--- src/rtl/dsp_pkg.sv ---
`default_nettype none
// +----------------------------------------------------------------------------+
// | dsp_pkg : shared mode encodings and parameter legality check for the MAC   |
// | Rev 1.0                                                                    |
// +----------------------------------------------------------------------------+
package dsp_pkg;

  typedef enum logic [1:0] {
    MODE_MUL  = 2'd0,
    MODE_MADD = 2'd1,
    MODE_ACC  = 2'd2,
    MODE_MSUB = 2'd3
  } mode_e;

  function automatic bit widths_ok(input int a_w, input int b_w, input int p_w,
                                   input int in_reg, input int shift, input int out_w);
    return (p_w >= a_w + b_w + 1) && (in_reg >= 1) && (in_reg <= 4) &&
           (shift >= 0) && (shift <= p_w - 2) && (out_w >= 2) && (out_w <= p_w - shift);
  endfunction

endpackage
`default_nettype wire

--- src/rtl/dsp_round_sat.sv ---
`default_nettype none
// +----------------------------------------------------------------------------+
// | dsp_round_sat : registered round-half-up, arithmetic shift and saturation  |
// | Rev 1.0                                                                    |
// +----------------------------------------------------------------------------+
module dsp_round_sat #(
  parameter int P_W   = 48,
  parameter int SHIFT = 16,
  parameter int OUT_W = 16
) (
  input  logic                    clk,
  input  logic                    rst,
  input  logic                    ce,
  input  logic                    in_valid,
  input  logic signed [P_W-1:0]   p,
  output logic                    y_valid,
  output logic signed [OUT_W-1:0] y,
  output logic                    ovf
);

  localparam logic signed [P_W:0] C_ONE   = {{P_W{1'b0}}, 1'b1};
  localparam logic signed [P_W:0] C_Y_MAX = {{(P_W-OUT_W+2){1'b0}}, {(OUT_W-1){1'b1}}};
  localparam logic signed [P_W:0] C_Y_MIN = ~C_Y_MAX;

  logic signed [P_W:0] rnd;
  logic signed [P_W:0] p_ext;
  logic signed [P_W:0] r;
  logic signed [P_W:0] rs;

  logic signed [OUT_W-1:0] y_q, y_d;
  logic                    ovf_q, ovf_d;
  logic                    y_valid_q, y_valid_d;

  if (SHIFT == 0) begin : g_no_round
    assign rnd = '0;
  end else begin : g_round
    assign rnd = C_ONE <<< (SHIFT - 1);
  end

  // One guard bit keeps the rounding add from wrapping near full scale.
  assign p_ext = {p[P_W-1], p};
  assign r     = p_ext + rnd;
  assign rs    = r >>> SHIFT;

  always_comb begin
    y_d       = y_q;
    ovf_d     = ovf_q;
    y_valid_d = y_valid_q;
    if (ce) begin
      y_valid_d = in_valid;
      if (in_valid) begin
        if (rs > C_Y_MAX) begin
          y_d   = C_Y_MAX[OUT_W-1:0];
          ovf_d = 1'b1;
        end else if (rs < C_Y_MIN) begin
          y_d   = C_Y_MIN[OUT_W-1:0];
          ovf_d = 1'b1;
        end else begin
          y_d   = rs[OUT_W-1:0];
          ovf_d = 1'b0;
        end
      end
    end
  end

  always_ff @(posedge clk or posedge rst) begin
    if (rst) begin
      y_q       <= '0;
      ovf_q     <= 1'b0;
      y_valid_q <= 1'b0;
    end else begin
      y_q       <= y_d;
      ovf_q     <= ovf_d;
      y_valid_q <= y_valid_d;
    end
  end

  assign y       = y_q;
  assign ovf     = ovf_q;
  assign y_valid = y_valid_q;

endmodule
`default_nettype wire

--- src/rtl/dsp_mac_pipe.sv ---
`default_nettype none
// +----------------------------------------------------------------------------+
// | dsp_mac_pipe : signed multiply-accumulate pipeline with rounded output     |
// | Rev 1.0                                                                    |
// +----------------------------------------------------------------------------+
module dsp_mac_pipe
  import dsp_pkg::*;
#(
  parameter int A_W    = 25,
  parameter int B_W    = 18,
  parameter int P_W    = 48,
  parameter int IN_REG = 2,
  parameter int SHIFT  = 16,
  parameter int OUT_W  = 16
) (
  input  logic                    clk,
  input  logic                    rst,
  input  logic                    ce,
  input  logic                    in_valid,
  input  logic signed [A_W-1:0]   a,
  input  logic signed [B_W-1:0]   b,
  input  logic signed [P_W-1:0]   pci,
  input  logic [1:0]              mode,
  input  logic                    acc_first,
  output logic                    p_valid,
  output logic signed [P_W-1:0]   p,
  output logic                    y_valid,
  output logic signed [OUT_W-1:0] y,
  output logic                    ovf
);

  localparam int C_M_W = A_W + B_W;

  if (!widths_ok(A_W, B_W, P_W, IN_REG, SHIFT, OUT_W)) begin : g_param_check
    $error("dsp_mac_pipe: illegal width/depth parameter combination");
  end

  // Input register chain
  logic signed [A_W-1:0] a_q     [IN_REG];
  logic signed [A_W-1:0] a_d     [IN_REG];
  logic signed [B_W-1:0] b_q     [IN_REG];
  logic signed [B_W-1:0] b_d     [IN_REG];
  logic signed [P_W-1:0] pci_q   [IN_REG];
  logic signed [P_W-1:0] pci_d   [IN_REG];
  mode_e                 mode_q  [IN_REG];
  mode_e                 mode_d  [IN_REG];
  logic                  first_q [IN_REG];
  logic                  first_d [IN_REG];
  logic                  vld_q   [IN_REG];
  logic                  vld_d   [IN_REG];

  always_comb begin
    a_d     = a_q;
    b_d     = b_q;
    pci_d   = pci_q;
    mode_d  = mode_q;
    first_d = first_q;
    vld_d   = vld_q;
    if (ce) begin
      a_d[0]     = a;
      b_d[0]     = b;
      pci_d[0]   = pci;
      mode_d[0]  = mode_e'(mode);
      first_d[0] = acc_first;
      vld_d[0]   = in_valid;
      for (int i = 1; i < IN_REG; i++) begin
        a_d[i]     = a_q[i-1];
        b_d[i]     = b_q[i-1];
        pci_d[i]   = pci_q[i-1];
        mode_d[i]  = mode_q[i-1];
        first_d[i] = first_q[i-1];
        vld_d[i]   = vld_q[i-1];
      end
    end
  end

  always_ff @(posedge clk or posedge rst) begin
    if (rst) begin
      for (int i = 0; i < IN_REG; i++) begin
        a_q[i]     <= '0;
        b_q[i]     <= '0;
        pci_q[i]   <= '0;
        mode_q[i]  <= MODE_MUL;
        first_q[i] <= 1'b0;
        vld_q[i]   <= 1'b0;
      end
    end else begin
      a_q     <= a_d;
      b_q     <= b_d;
      pci_q   <= pci_d;
      mode_q  <= mode_d;
      first_q <= first_d;
      vld_q   <= vld_d;
    end
  end

  // Product stage: operands are sign-extended to full width so the low bits are exact
  logic [C_M_W-1:0]      prod;
  logic signed [P_W-1:0] m_q, m_d;
  logic signed [P_W-1:0] mpci_q, mpci_d;
  mode_e                 mmode_q, mmode_d;
  logic                  mfirst_q, mfirst_d;
  logic                  mvld_q, mvld_d;

  assign prod = {{B_W{a_q[IN_REG-1][A_W-1]}}, a_q[IN_REG-1]} *
                {{A_W{b_q[IN_REG-1][B_W-1]}}, b_q[IN_REG-1]};

  always_comb begin
    m_d      = m_q;
    mpci_d   = mpci_q;
    mmode_d  = mmode_q;
    mfirst_d = mfirst_q;
    mvld_d   = mvld_q;
    if (ce) begin
      m_d      = {{(P_W-C_M_W){prod[C_M_W-1]}}, prod};
      mpci_d   = pci_q[IN_REG-1];
      mmode_d  = mode_q[IN_REG-1];
      mfirst_d = first_q[IN_REG-1];
      mvld_d   = vld_q[IN_REG-1];
    end
  end

  // Result stage: p doubles as the accumulator and wraps modulo 2^P_W
  logic signed [P_W-1:0] p_q, p_d;
  logic                  p_valid_q, p_valid_d;

  always_comb begin
    p_d       = p_q;
    p_valid_d = p_valid_q;
    if (ce) begin
      p_valid_d = mvld_q;
      if (mvld_q) begin
        case (mmode_q)
          MODE_MUL:  p_d = m_q;
          MODE_MADD: p_d = mpci_q + m_q;
          MODE_MSUB: p_d = mpci_q - m_q;
          MODE_ACC:  p_d = mfirst_q ? m_q : (p_q + m_q);
          default:   p_d = p_q;
        endcase
      end
    end
  end

  always_ff @(posedge clk or posedge rst) begin
    if (rst) begin
      m_q       <= '0;
      mpci_q    <= '0;
      mmode_q   <= MODE_MUL;
      mfirst_q  <= 1'b0;
      mvld_q    <= 1'b0;
      p_q       <= '0;
      p_valid_q <= 1'b0;
    end else begin
      m_q       <= m_d;
      mpci_q    <= mpci_d;
      mmode_q   <= mmode_d;
      mfirst_q  <= mfirst_d;
      mvld_q    <= mvld_d;
      p_q       <= p_d;
      p_valid_q <= p_valid_d;
    end
  end

  assign p       = p_q;
  assign p_valid = p_valid_q;

  dsp_round_sat #(
    .P_W  (P_W),
    .SHIFT(SHIFT),
    .OUT_W(OUT_W)
  ) u_round_sat (
    .clk     (clk),
    .rst     (rst),
    .ce      (ce),
    .in_valid(p_valid_q),
    .p       (p_q),
    .y_valid (y_valid),
    .y       (y),
    .ovf     (ovf)
  );

endmodule
`default_nettype wire

--- config.mk ---
export PLATFORM = ihp-sg13g2
export DESIGN_NAME = dsp_mac_pipe
export DESIGN_NICKNAME = d
export VERILOG_FILES = /design/src/rtl/dsp_pkg.sv /design/src/rtl/dsp_round_sat.sv /design/src/rtl/dsp_mac_pipe.sv
export SDC_FILE = /design/constraint.sdc
export NUM_CORES = 2
export LEC_CHECK = 0
export ABC_AREA = 1
export BUFFER_PORTS_ARGS = -buffer_cell sg13g2_buf_1
export CAP_MARGIN = 20
export CORE_UTILIZATION = 45
export CTS_CLUSTER_DIAMETER = 80
export DETAILED_ROUTE_END_ITERATION = 10
export HOLD_SLACK_MARGIN = 0.12
export MAX_ROUTING_LAYER = Metal4
export PLACE_DENSITY_LB_ADDON = 0.2
export REMOVE_ABC_BUFFERS = 1
export SLEW_MARGIN = 10
export SYNTH_ARGS = -nofsm -noshare
export SYNTH_HDL_FRONTEND = slang
export SYNTH_SLANG_ARGS = --single-unit
--- constraint.sdc ---
create_clock -name clk -period 6.7 [get_ports clk]
set_input_delay 0.335 -clock clk [delete_from_list [all_inputs] [get_ports clk]]
set_output_delay 0.335 -clock clk [all_outputs]
set_load 0.1 [all_outputs]
--- ihp-sg13g2_excerpts/config.mk ---
# Excerpt of ihp-sg13g2/config.mk
# The design's config.mk overrides what is set with ?=.
export DONT_USE_CELLS += \
sg13g2_lgcp_1 \
sg13g2_sighold \
sg13g2_slgcp_1 \
sg13g2_dfrbp_2
export IO_PLACER_V ?= Metal2
export IO_PLACER_H ?= Metal3
export CORE_MARGIN ?= 17.5
export PLACE_DENSITY ?= 0.65
export MIN_ROUTING_LAYER    ?= Metal2
export MAX_ROUTING_LAYER    ?= Metal5
--- ihp-sg13g2_excerpts/tech.lef ---
# Excerpt of ihp-sg13g2/lef/sg13g2_tech.lef
LAYER Metal1
  TYPE ROUTING ;
  DIRECTION HORIZONTAL ;
  PITCH 0.42 ;
  WIDTH 0.16 ;
END Metal1
LAYER Metal2
  TYPE ROUTING ;
  DIRECTION VERTICAL ;
  PITCH 0.48 ;
  WIDTH 0.20 ;
END Metal2
LAYER Metal3
  TYPE ROUTING ;
  DIRECTION HORIZONTAL ;
  PITCH 0.42 ;
  WIDTH 0.20 ;
END Metal3
LAYER Metal4
  TYPE ROUTING ;
  DIRECTION VERTICAL ;
  PITCH 0.48 ;
  WIDTH 0.20 ;
END Metal4
LAYER Metal5
  TYPE ROUTING ;
  DIRECTION HORIZONTAL ;
  PITCH 0.42 ;
  WIDTH 0.20 ;
END Metal5
# Excerpt of ihp-sg13g2/lef/sg13g2_stdcell.lef
SITE CoreSite
  CLASS CORE ;
  SIZE 0.48 BY 3.78 ;
END CoreSite
--- ihp-sg13g2_excerpts/setRC.tcl ---
# Excerpt of ihp-sg13g2/setRC.tcl
# Resistance in kohm and capacitance in pF, per um of wire. Final timing uses extracted values instead.
set_layer_rc -layer Metal2 -resistance 2.53519E-03 -capacitance 1.69121E-04
set_layer_rc -layer Metal3 -resistance 1.54329E-03 -capacitance 1.82832E-04
set_layer_rc -layer Metal4 -resistance 6.31424E-04 -capacitance 1.66454E-04
set_layer_rc -layer Metal5 -resistance 6.84051E-04 -capacitance 8.57431E-05
set_wire_rc -signal -resistance 2.07259E-03 -capacitance 1.73072E-04
set_wire_rc -clock -resistance 2.48603E-03 -capacitance 1.44812E-04
--- ihp-sg13g2_excerpts/cells.lib ---
/* An excerpt, not the whole library; the values are those that the flow read. Cells: for some kinds
   of gate, the type with the most total area after synthesis. It also covers part of the worst
   setup path after synthesis. Some of that path's arcs have their delay table, in full. Everything
   else is left out. */
/* ihp-sg13g2/lib/sg13g2_stdcell_typ_1p20V_25C.lib */
library (sg13g2_stdcell_typ_1p20V_25C) {
  delay_model : table_lookup;
  capacitive_load_unit (1,pf);
  leakage_power_unit : "1pW";
  time_unit : "1ns";
  voltage_unit : "1V";
  nom_temperature : 25;
  nom_voltage : 1.2;
  operating_conditions (sg13g2_stdcell_typ_1p20V_25C) {
    process : 1;
    temperature : 25;
    voltage : 1.2;
  }
  lu_table_template (TIMING_DELAY_7x7ds1) {
    variable_1 : input_net_transition;
    variable_2 : total_output_net_capacitance;
  }
  cell (sg13g2_dfrbpq_1) {
    area : 48.9888;
    cell_leakage_power : 510.516;
    pin (Q) {
      direction : "output";
      function : "IQ";
      max_capacitance : 0.3;
      timing () {
        related_pin : "CLK";
        timing_sense : non_unate;
        timing_type : rising_edge;
        cell_fall (TIMING_DELAY_7x7ds1) {
          index_1 ("0.0186, 0.0966, 0.174, 0.3294, 0.6408, 1.263, 2.5074");
          index_2 ("0.001, 0.0234, 0.039, 0.0648, 0.108, 0.18, 0.3");
          values ( \
            "0.154285, 0.209118, 0.243731, 0.300859, 0.396453, 0.555453, 0.820278", \
            "0.191894, 0.246853, 0.281603, 0.338701, 0.434144, 0.593605, 0.857955", \
            "0.217177, 0.272107, 0.306819, 0.363899, 0.459339, 0.618299, 0.883161", \
            "0.253708, 0.308658, 0.343414, 0.400468, 0.495945, 0.654813, 0.919667", \
            "0.304544, 0.359502, 0.394272, 0.451322, 0.546755, 0.705678, 0.97054", \
            "0.373717, 0.428682, 0.463415, 0.520528, 0.615938, 0.774976, 1.03977", \
            "0.460282, 0.51517, 0.549932, 0.607023, 0.702482, 0.861511, 1.12629" \
          );
        }
      }
    }
    pin (CLK) {
      direction : "input";
      capacitance : 0.00276968;
      rise_capacitance : 0.00296935;
      fall_capacitance : 0.00253673;
    }
    pin (D) {
      direction : "input";
      capacitance : 0.00141962;
      rise_capacitance : 0.00140953;
      fall_capacitance : 0.00142972;
    }
    pin (RESET_B) {
      direction : "input";
      capacitance : 0.00508666;
      rise_capacitance : 0.00509659;
      fall_capacitance : 0.00507838;
    }
    ff (IQ,IQN) {
      clear : "RESET_B'";
      clocked_on : "CLK";
      next_state : "D";
    }
  }
  cell (sg13g2_nand2_1) {
    area : 7.2576;
    cell_leakage_power : 81.2456;
    pin (Y) {
      direction : "output";
      function : "!(A*B)";
      max_capacitance : 0.3;
      timing () {
        related_pin : "A";
        timing_sense : negative_unate;
        timing_type : combinational;
        cell_rise (TIMING_DELAY_7x7ds1) {
          index_1 ("0.0186, 0.0966, 0.174, 0.3294, 0.6408, 1.263, 2.5074");
          index_2 ("0.001, 0.0234, 0.039, 0.0648, 0.108, 0.18, 0.3");
          values ( \
            "0.022718, 0.0868603, 0.130096, 0.20142, 0.320847, 0.520133, 0.85146", \
            "0.0437056, 0.129513, 0.174291, 0.246105, 0.365471, 0.565524, 0.89649", \
            "0.0541793, 0.163308, 0.213434, 0.287968, 0.407899, 0.606988, 0.938816", \
            "0.0673349, 0.215685, 0.278617, 0.36541, 0.493274, 0.695091, 1.0268", \
            "0.0822709, 0.29173, 0.37664, 0.49014, 0.644312, 0.865312, 1.20561", \
            "0.0964593, 0.388683, 0.511224, 0.665425, 0.871485, 1.1448, 1.53076", \
            "0.10454, 0.507495, 0.681373, 0.905076, 1.19194, 1.56387, 2.05647" \
          );
        }
      }
    }
    pin (A) {
      direction : "input";
      capacitance : 0.00288593;
      rise_capacitance : 0.00292764;
      fall_capacitance : 0.00284422;
    }
    pin (B) {
      direction : "input";
      capacitance : 0.00297812;
      rise_capacitance : 0.00309603;
      fall_capacitance : 0.0028602;
    }
  }
  cell (sg13g2_nor2_2) {
    area : 10.8864;
    pin (Y) {
      direction : "output";
      function : "!(A+B)";
      max_capacitance : 0.3;
      timing () {
        related_pin : "B";
        timing_sense : negative_unate;
        timing_type : combinational;
        cell_rise (TIMING_DELAY_7x7ds1) {
          index_1 ("0.0186, 0.0966, 0.174, 0.3294, 0.6408, 1.263, 2.5074");
          index_2 ("0.001, 0.0234, 0.039, 0.0648, 0.108, 0.18, 0.3");
          values ( \
            "0.0310609, 0.0993172, 0.144975, 0.219761, 0.344584, 0.552478, 0.899323", \
            "0.0515849, 0.133242, 0.179925, 0.255235, 0.380412, 0.588677, 0.935714", \
            "0.062146, 0.161613, 0.212425, 0.289809, 0.415365, 0.623506, 0.970105", \
            "0.0767924, 0.204997, 0.266687, 0.354271, 0.486423, 0.696637, 1.04305", \
            "0.0960221, 0.26652, 0.346924, 0.456857, 0.612191, 0.839146, 1.19266", \
            "0.121341, 0.34647, 0.454533, 0.599503, 0.797765, 1.07213, 1.46405", \
            "0.153764, 0.45101, 0.594452, 0.790402, 1.05603, 1.41106, 1.90204" \
          );
        }
      }
    }
    pin (A) {
      direction : "input";
      capacitance : 0.00580332;
      rise_capacitance : 0.0057576;
      fall_capacitance : 0.00584904;
    }
    pin (B) {
      direction : "input";
      capacitance : 0.00560432;
      rise_capacitance : 0.00575112;
      fall_capacitance : 0.00545751;
    }
  }
  cell (sg13g2_xnor2_1) {
    area : 14.5152;
    cell_leakage_power : 194.767;
    pin (Y) {
      direction : "output";
      function : "!(A^B)";
      max_capacitance : 0.3;
    }
    pin (A) {
      direction : "input";
      capacitance : 0.00562179;
      rise_capacitance : 0.00565498;
      fall_capacitance : 0.0055886;
    }
    pin (B) {
      direction : "input";
      capacitance : 0.00508831;
      rise_capacitance : 0.00510961;
      fall_capacitance : 0.00506701;
    }
  }
}
# The excerpt's cells in the synthesized netlist
[synth_cells_by_type]
columns = ["cell", "n", "total_area_um2"]
rows = [
  ["dfrbpq_1", 352, 17244.1],
  ["nand2_1", 1081, 7845.5],
  ["xnor2_1", 494, 7170.5],
  ["nor2_2", 8, 87.1],
  ["other types (34)", 3724, 35230.6],
  ["all cells", 5659, 67577.7],
]

# Slew, load and delay along the worst setup path after synthesis
# Ideal clock, no wire load.
[synth_launch]
kind = "register -> register"
launch_clk_at_ns = 0.0000
[synth_path_arcs]
columns = ["cell", "pins", "edge_in_out", "input_transition_ns", "load_pF", "arc_delay_ns", "out_arrival_ns"]
rows = [
  ["dfrbpq_1", "CLK to Q", "rise to fall", 0.0000, 0.0168, 0.1839, 0.1839],
  ["buf_16", "A to X", "fall to fall", 0.0597, 0.0336, 0.0885, 0.2724],
  ["inv_8", "A to Y", "fall to rise", 0.0236, 0.0088, 0.0201, 0.2925],
  ["nand3_1", "C to Y", "rise to fall", 0.0134, 0.0050, 0.0796, 0.3721],
  ["nand2b_2", "A_N to Y", "fall to fall", 0.0652, 0.0083, 0.1236, 0.4958],
  ["nor2_2", "B to Y", "fall to rise", 0.0436, 0.0087, 0.0626, 0.5584],
  ["nand2b_2", "B to Y", "rise to fall", 0.0577, 0.0082, 0.0556, 0.6139],
  ["nand3b_1", "A_N to Y", "fall to fall", 0.0440, 0.0050, 0.1111, 0.7251],
  ["nand2b_2", "A_N to Y", "fall to fall", 0.0709, 0.0115, 0.1336, 0.8586],
  ["nor2_2", "B to Y", "fall to rise", 0.0523, 0.0058, 0.0559, 0.9145],
  ["nand4_1", "A to Y", "rise to fall", 0.0480, 0.0050, 0.0996, 1.0141],
  ["nand2b_2", "A_N to Y", "fall to fall", 0.0963, 0.0083, 0.1389, 1.1530],
  ["[... 25 more ...]", "n/a", "n/a", "n/a", "n/a", "n/a", "n/a"],
  ["nor2b_1", "A to Y", "fall to rise", 0.0404, 0.0060, 0.0718, 3.4393],
  ["nand2_2", "B to Y", "rise to fall", 0.0712, 0.0055, 0.0603, 3.4996],
  ["nand2_2", "A to Y", "fall to rise", 0.0344, 0.0108, 0.0394, 3.5390],
  ["nand2_2", "A to Y", "rise to fall", 0.0388, 0.0083, 0.0502, 3.5891],
  ["nand2_2", "A to Y", "fall to rise", 0.0423, 0.0060, 0.0341, 3.6233],
  ["nand3b_1", "B to Y", "rise to fall", 0.0283, 0.0057, 0.0882, 3.7114],
  ["nand2_1", "A to Y", "fall to rise", 0.0760, 0.0029, 0.0451, 3.7565],
  ["nand2_1", "A to Y", "rise to fall", 0.0342, 0.0029, 0.0430, 3.7995],
  ["nand3_1", "B to Y", "fall to rise", 0.0354, 0.0060, 0.0503, 3.8498],
  ["nand2_2", "B to Y", "rise to fall", 0.0448, 0.0055, 0.0518, 3.9016],
  ["nand2_2", "A to Y", "fall to rise", 0.0325, 0.0057, 0.0310, 3.9326],
  ["nand2_2", "A to Y", "rise to fall", 0.0268, 0.0014, 0.0309, 3.9635],
]
[synth_path_end]
t_arrival_ns = 3.9635
t_required_ns = 6.5803
slack_ns = 2.6168

==> out/qor.yml <==
mappedNetlistArea_mm2: 0.0676
clock_path_buffers: 3
placement_cell_area_mm2: 0.0676
finalMaxSlewViolations: 0
viasPerCell: 5.66
hp-class: "primary input to flop"
wire_per_inst_um: 21.9
dominantRegCellSynth: "dfrbpq_1"
cts_post_setup_buffers_inserted: 0
post_synth_main_area_contributors: "dfrbpq_1 (26%), nand2_1 (12%), xnor2_1 (11%)"
initial_utilization: 0.453
core_area_mm2: 0.149
hold-worst-slack_ns: 0.207
timing.reg2reg.setup_slack_ns: 1.86
timing.slew.headroom: 0.790
final-setup-viol-count: 0
drc: 0
clock_tree.root_cell: "buf_16"
cts-buffers-inserted: 60
synth.top_cell.area_share: 0.255
final_common_cell: "nand2_1"
routed-via-count: 33791
io_pins: 165
clock_tree.htree_level_count: 3
fp.dieH_um: 423
antenna_left: 0
dpl_worst_slack_ns: 1.85
drtIter0Drc: 1318
grt_antenna_before_repair: 0
critical_path_peak_fanout: 8
syn_to_final_growth_pct: 6.09
port-buffer-count: 164
critical_path.endpoint_type: "flop"
postCtsResizedCells: 0
postSynthCellCount: 5659
rows: 102
vias_in_the_first_global_route: 34307
taps: 0
die_outline_area_mm2: 0.179
critPathMaxStageDelay_ns: 0.32
post_syn_area_per_cell_um2: 11.9
required_ns: 6.89
layout.cells.most_common_list: "nand2_1 (1081), inv_1 (682), nor2_1 (568)"
clkLatencyLatePin_ns: 0.31
clk_transition_reported_paths_ns: 0.02
layout_min_cycle_time_ns: 4.84
grt_start_max_net_pins: 9
yosysSeqAreaShare: 0.255
unique_masters_post_synth: 38
final_design_area_no_fill_mm2: 0.0717
status: "complete, no violations"
drive_above_1_share: 0.0251
cp-start-kind: "flop"
tightestPinTransition_ns: 0.525
drv.max_cap_violation_count: 0
dp_hpwl_um: 110000
number_of_nets_in_the_layout: 6053
ys_seq_elements: 352
max_clock_freq_ghz: 0.207
track_usage: 0.129
timing_worst_setup_path_type: "flop to flop"
number_of_max_fanout_violations_in_the_final_report: 0
diodes: 0
wire_length_of_the_first_global_routing_pass_um: 207000
most_frequent_cp_cell: "nand2_2"
clock-sinks: 352
routabilityCongestion: 0.571
timing.final.crit_share: 0.722
total_gr_overflow: 0
setup_repair_after_global_routing_missed_its_margin: "no"
finClkSkew_ns: 0.0201
tritoncts: "built"
timing.final.ws_setup_ns: 1.86
worst_ep_arrival_time_ns: 5.02
totalNegativeSetupSlack_ns: 0
report.final.hold_viol_count: 0
cpMaxStageDelayCell: "dfrbpq_1"
yosys_warnings: 1
drt_pass1_iterations: 5
yosys.area.top_type: "dfrbpq_1"
dieWidth_um: 423
wirelength_um: 131000
[repair_timing]
| item | in CTS | in global routing |
|---|---|---|
| setup endpoints to repair | 0 | 0 |
| hold endpoints to repair | 46 | 0 |
| hold buffers | 46 | 0 |
[kinds of logic (layout without fill, tap and decap cells)]
family          Yosys count  in the layout  share of synthesized area
flops                   352            352                      0.255
buf+inv                 974           1290                      0.106
simple gates           2316           2316                      0.270
mux                      59             59                     0.0158
xor+xnor                964            964                      0.207
compound gates          994            994                      0.146
[critical path: cells and delay by family (launching register included)]
family | cells | cell delay [ns]
AND/OR/NAND/NOR | 44 | 4.23
flip-flops | 1 | 0.32
AO/OA/AOI/OAI | 1 | 0.10
buffers and inverters | 1 | 0.05
[state kept, by name (all words and copies together) (netlist names), 4 cells and up]
signal / cells
p: 48
m_q: 43
mode_q: 4
u_round_sat.y: 16
mpci_q: 48
pci_q: 96
b_q: 36
a_q: 50
[cell usage after synthesis (85+ instances only)]
master,count
nand2_1,1081
inv_1,678
nor2_1,568
xnor2_1,494
xor2_1,470
a21oi_1,452
dfrbpq_1,352
o21ai_1,293
buf_1,176
and2_1,150
nand3_1,146
nand2b_1,135
a21o_1,126
nor2b_1,99
a22oi_1,85
[layer usage]
layer / global-route usage / wire length [um]
Metal2: 0.207 / 64100
Metal3: 0.170 / 63400
Metal4: 0.000978 / 3100
Metal5: - / 0
[cell type report]
type | count | area (um^2)
Inverter | 696 | 3870
Sequential cell | 352 | 17200
Clock inverter | 9 | 72.6
Clock buffer | 73 | 3220
Timing Repair Buffer | 512 | 4140
Multi-Input combinational cell | 4333 | 43200
Fill cell | 9280 | 77500
[per-stage QoR]
step | util | cells
3_3_place_gp | 0.454 | 5847
5_1_grt | 0.481 | 5975
4_1_cts | 0.481 | 5975
2_1_floorplan | - | 5381
3_5_place_dp | 0.454 | 5847
6_report | 0.481 | 5975
[worst paths after layout]
check	from	end	cells after the start
max	m_q[0]	p[47]	46
min	a[2]	a_q[27]	3
max reg2reg	m_q[0]	p[47]	46
min reg2reg	pci_q[4]	mpci_q[4]	2
max in group asynchronous	rst	mpci_q[8]	9
min in group asynchronous	rst	pci_q[35]	2
Power is not shown: default switching activity piles up to over one toggle a cycle in this logic, so the estimate is an artifact.
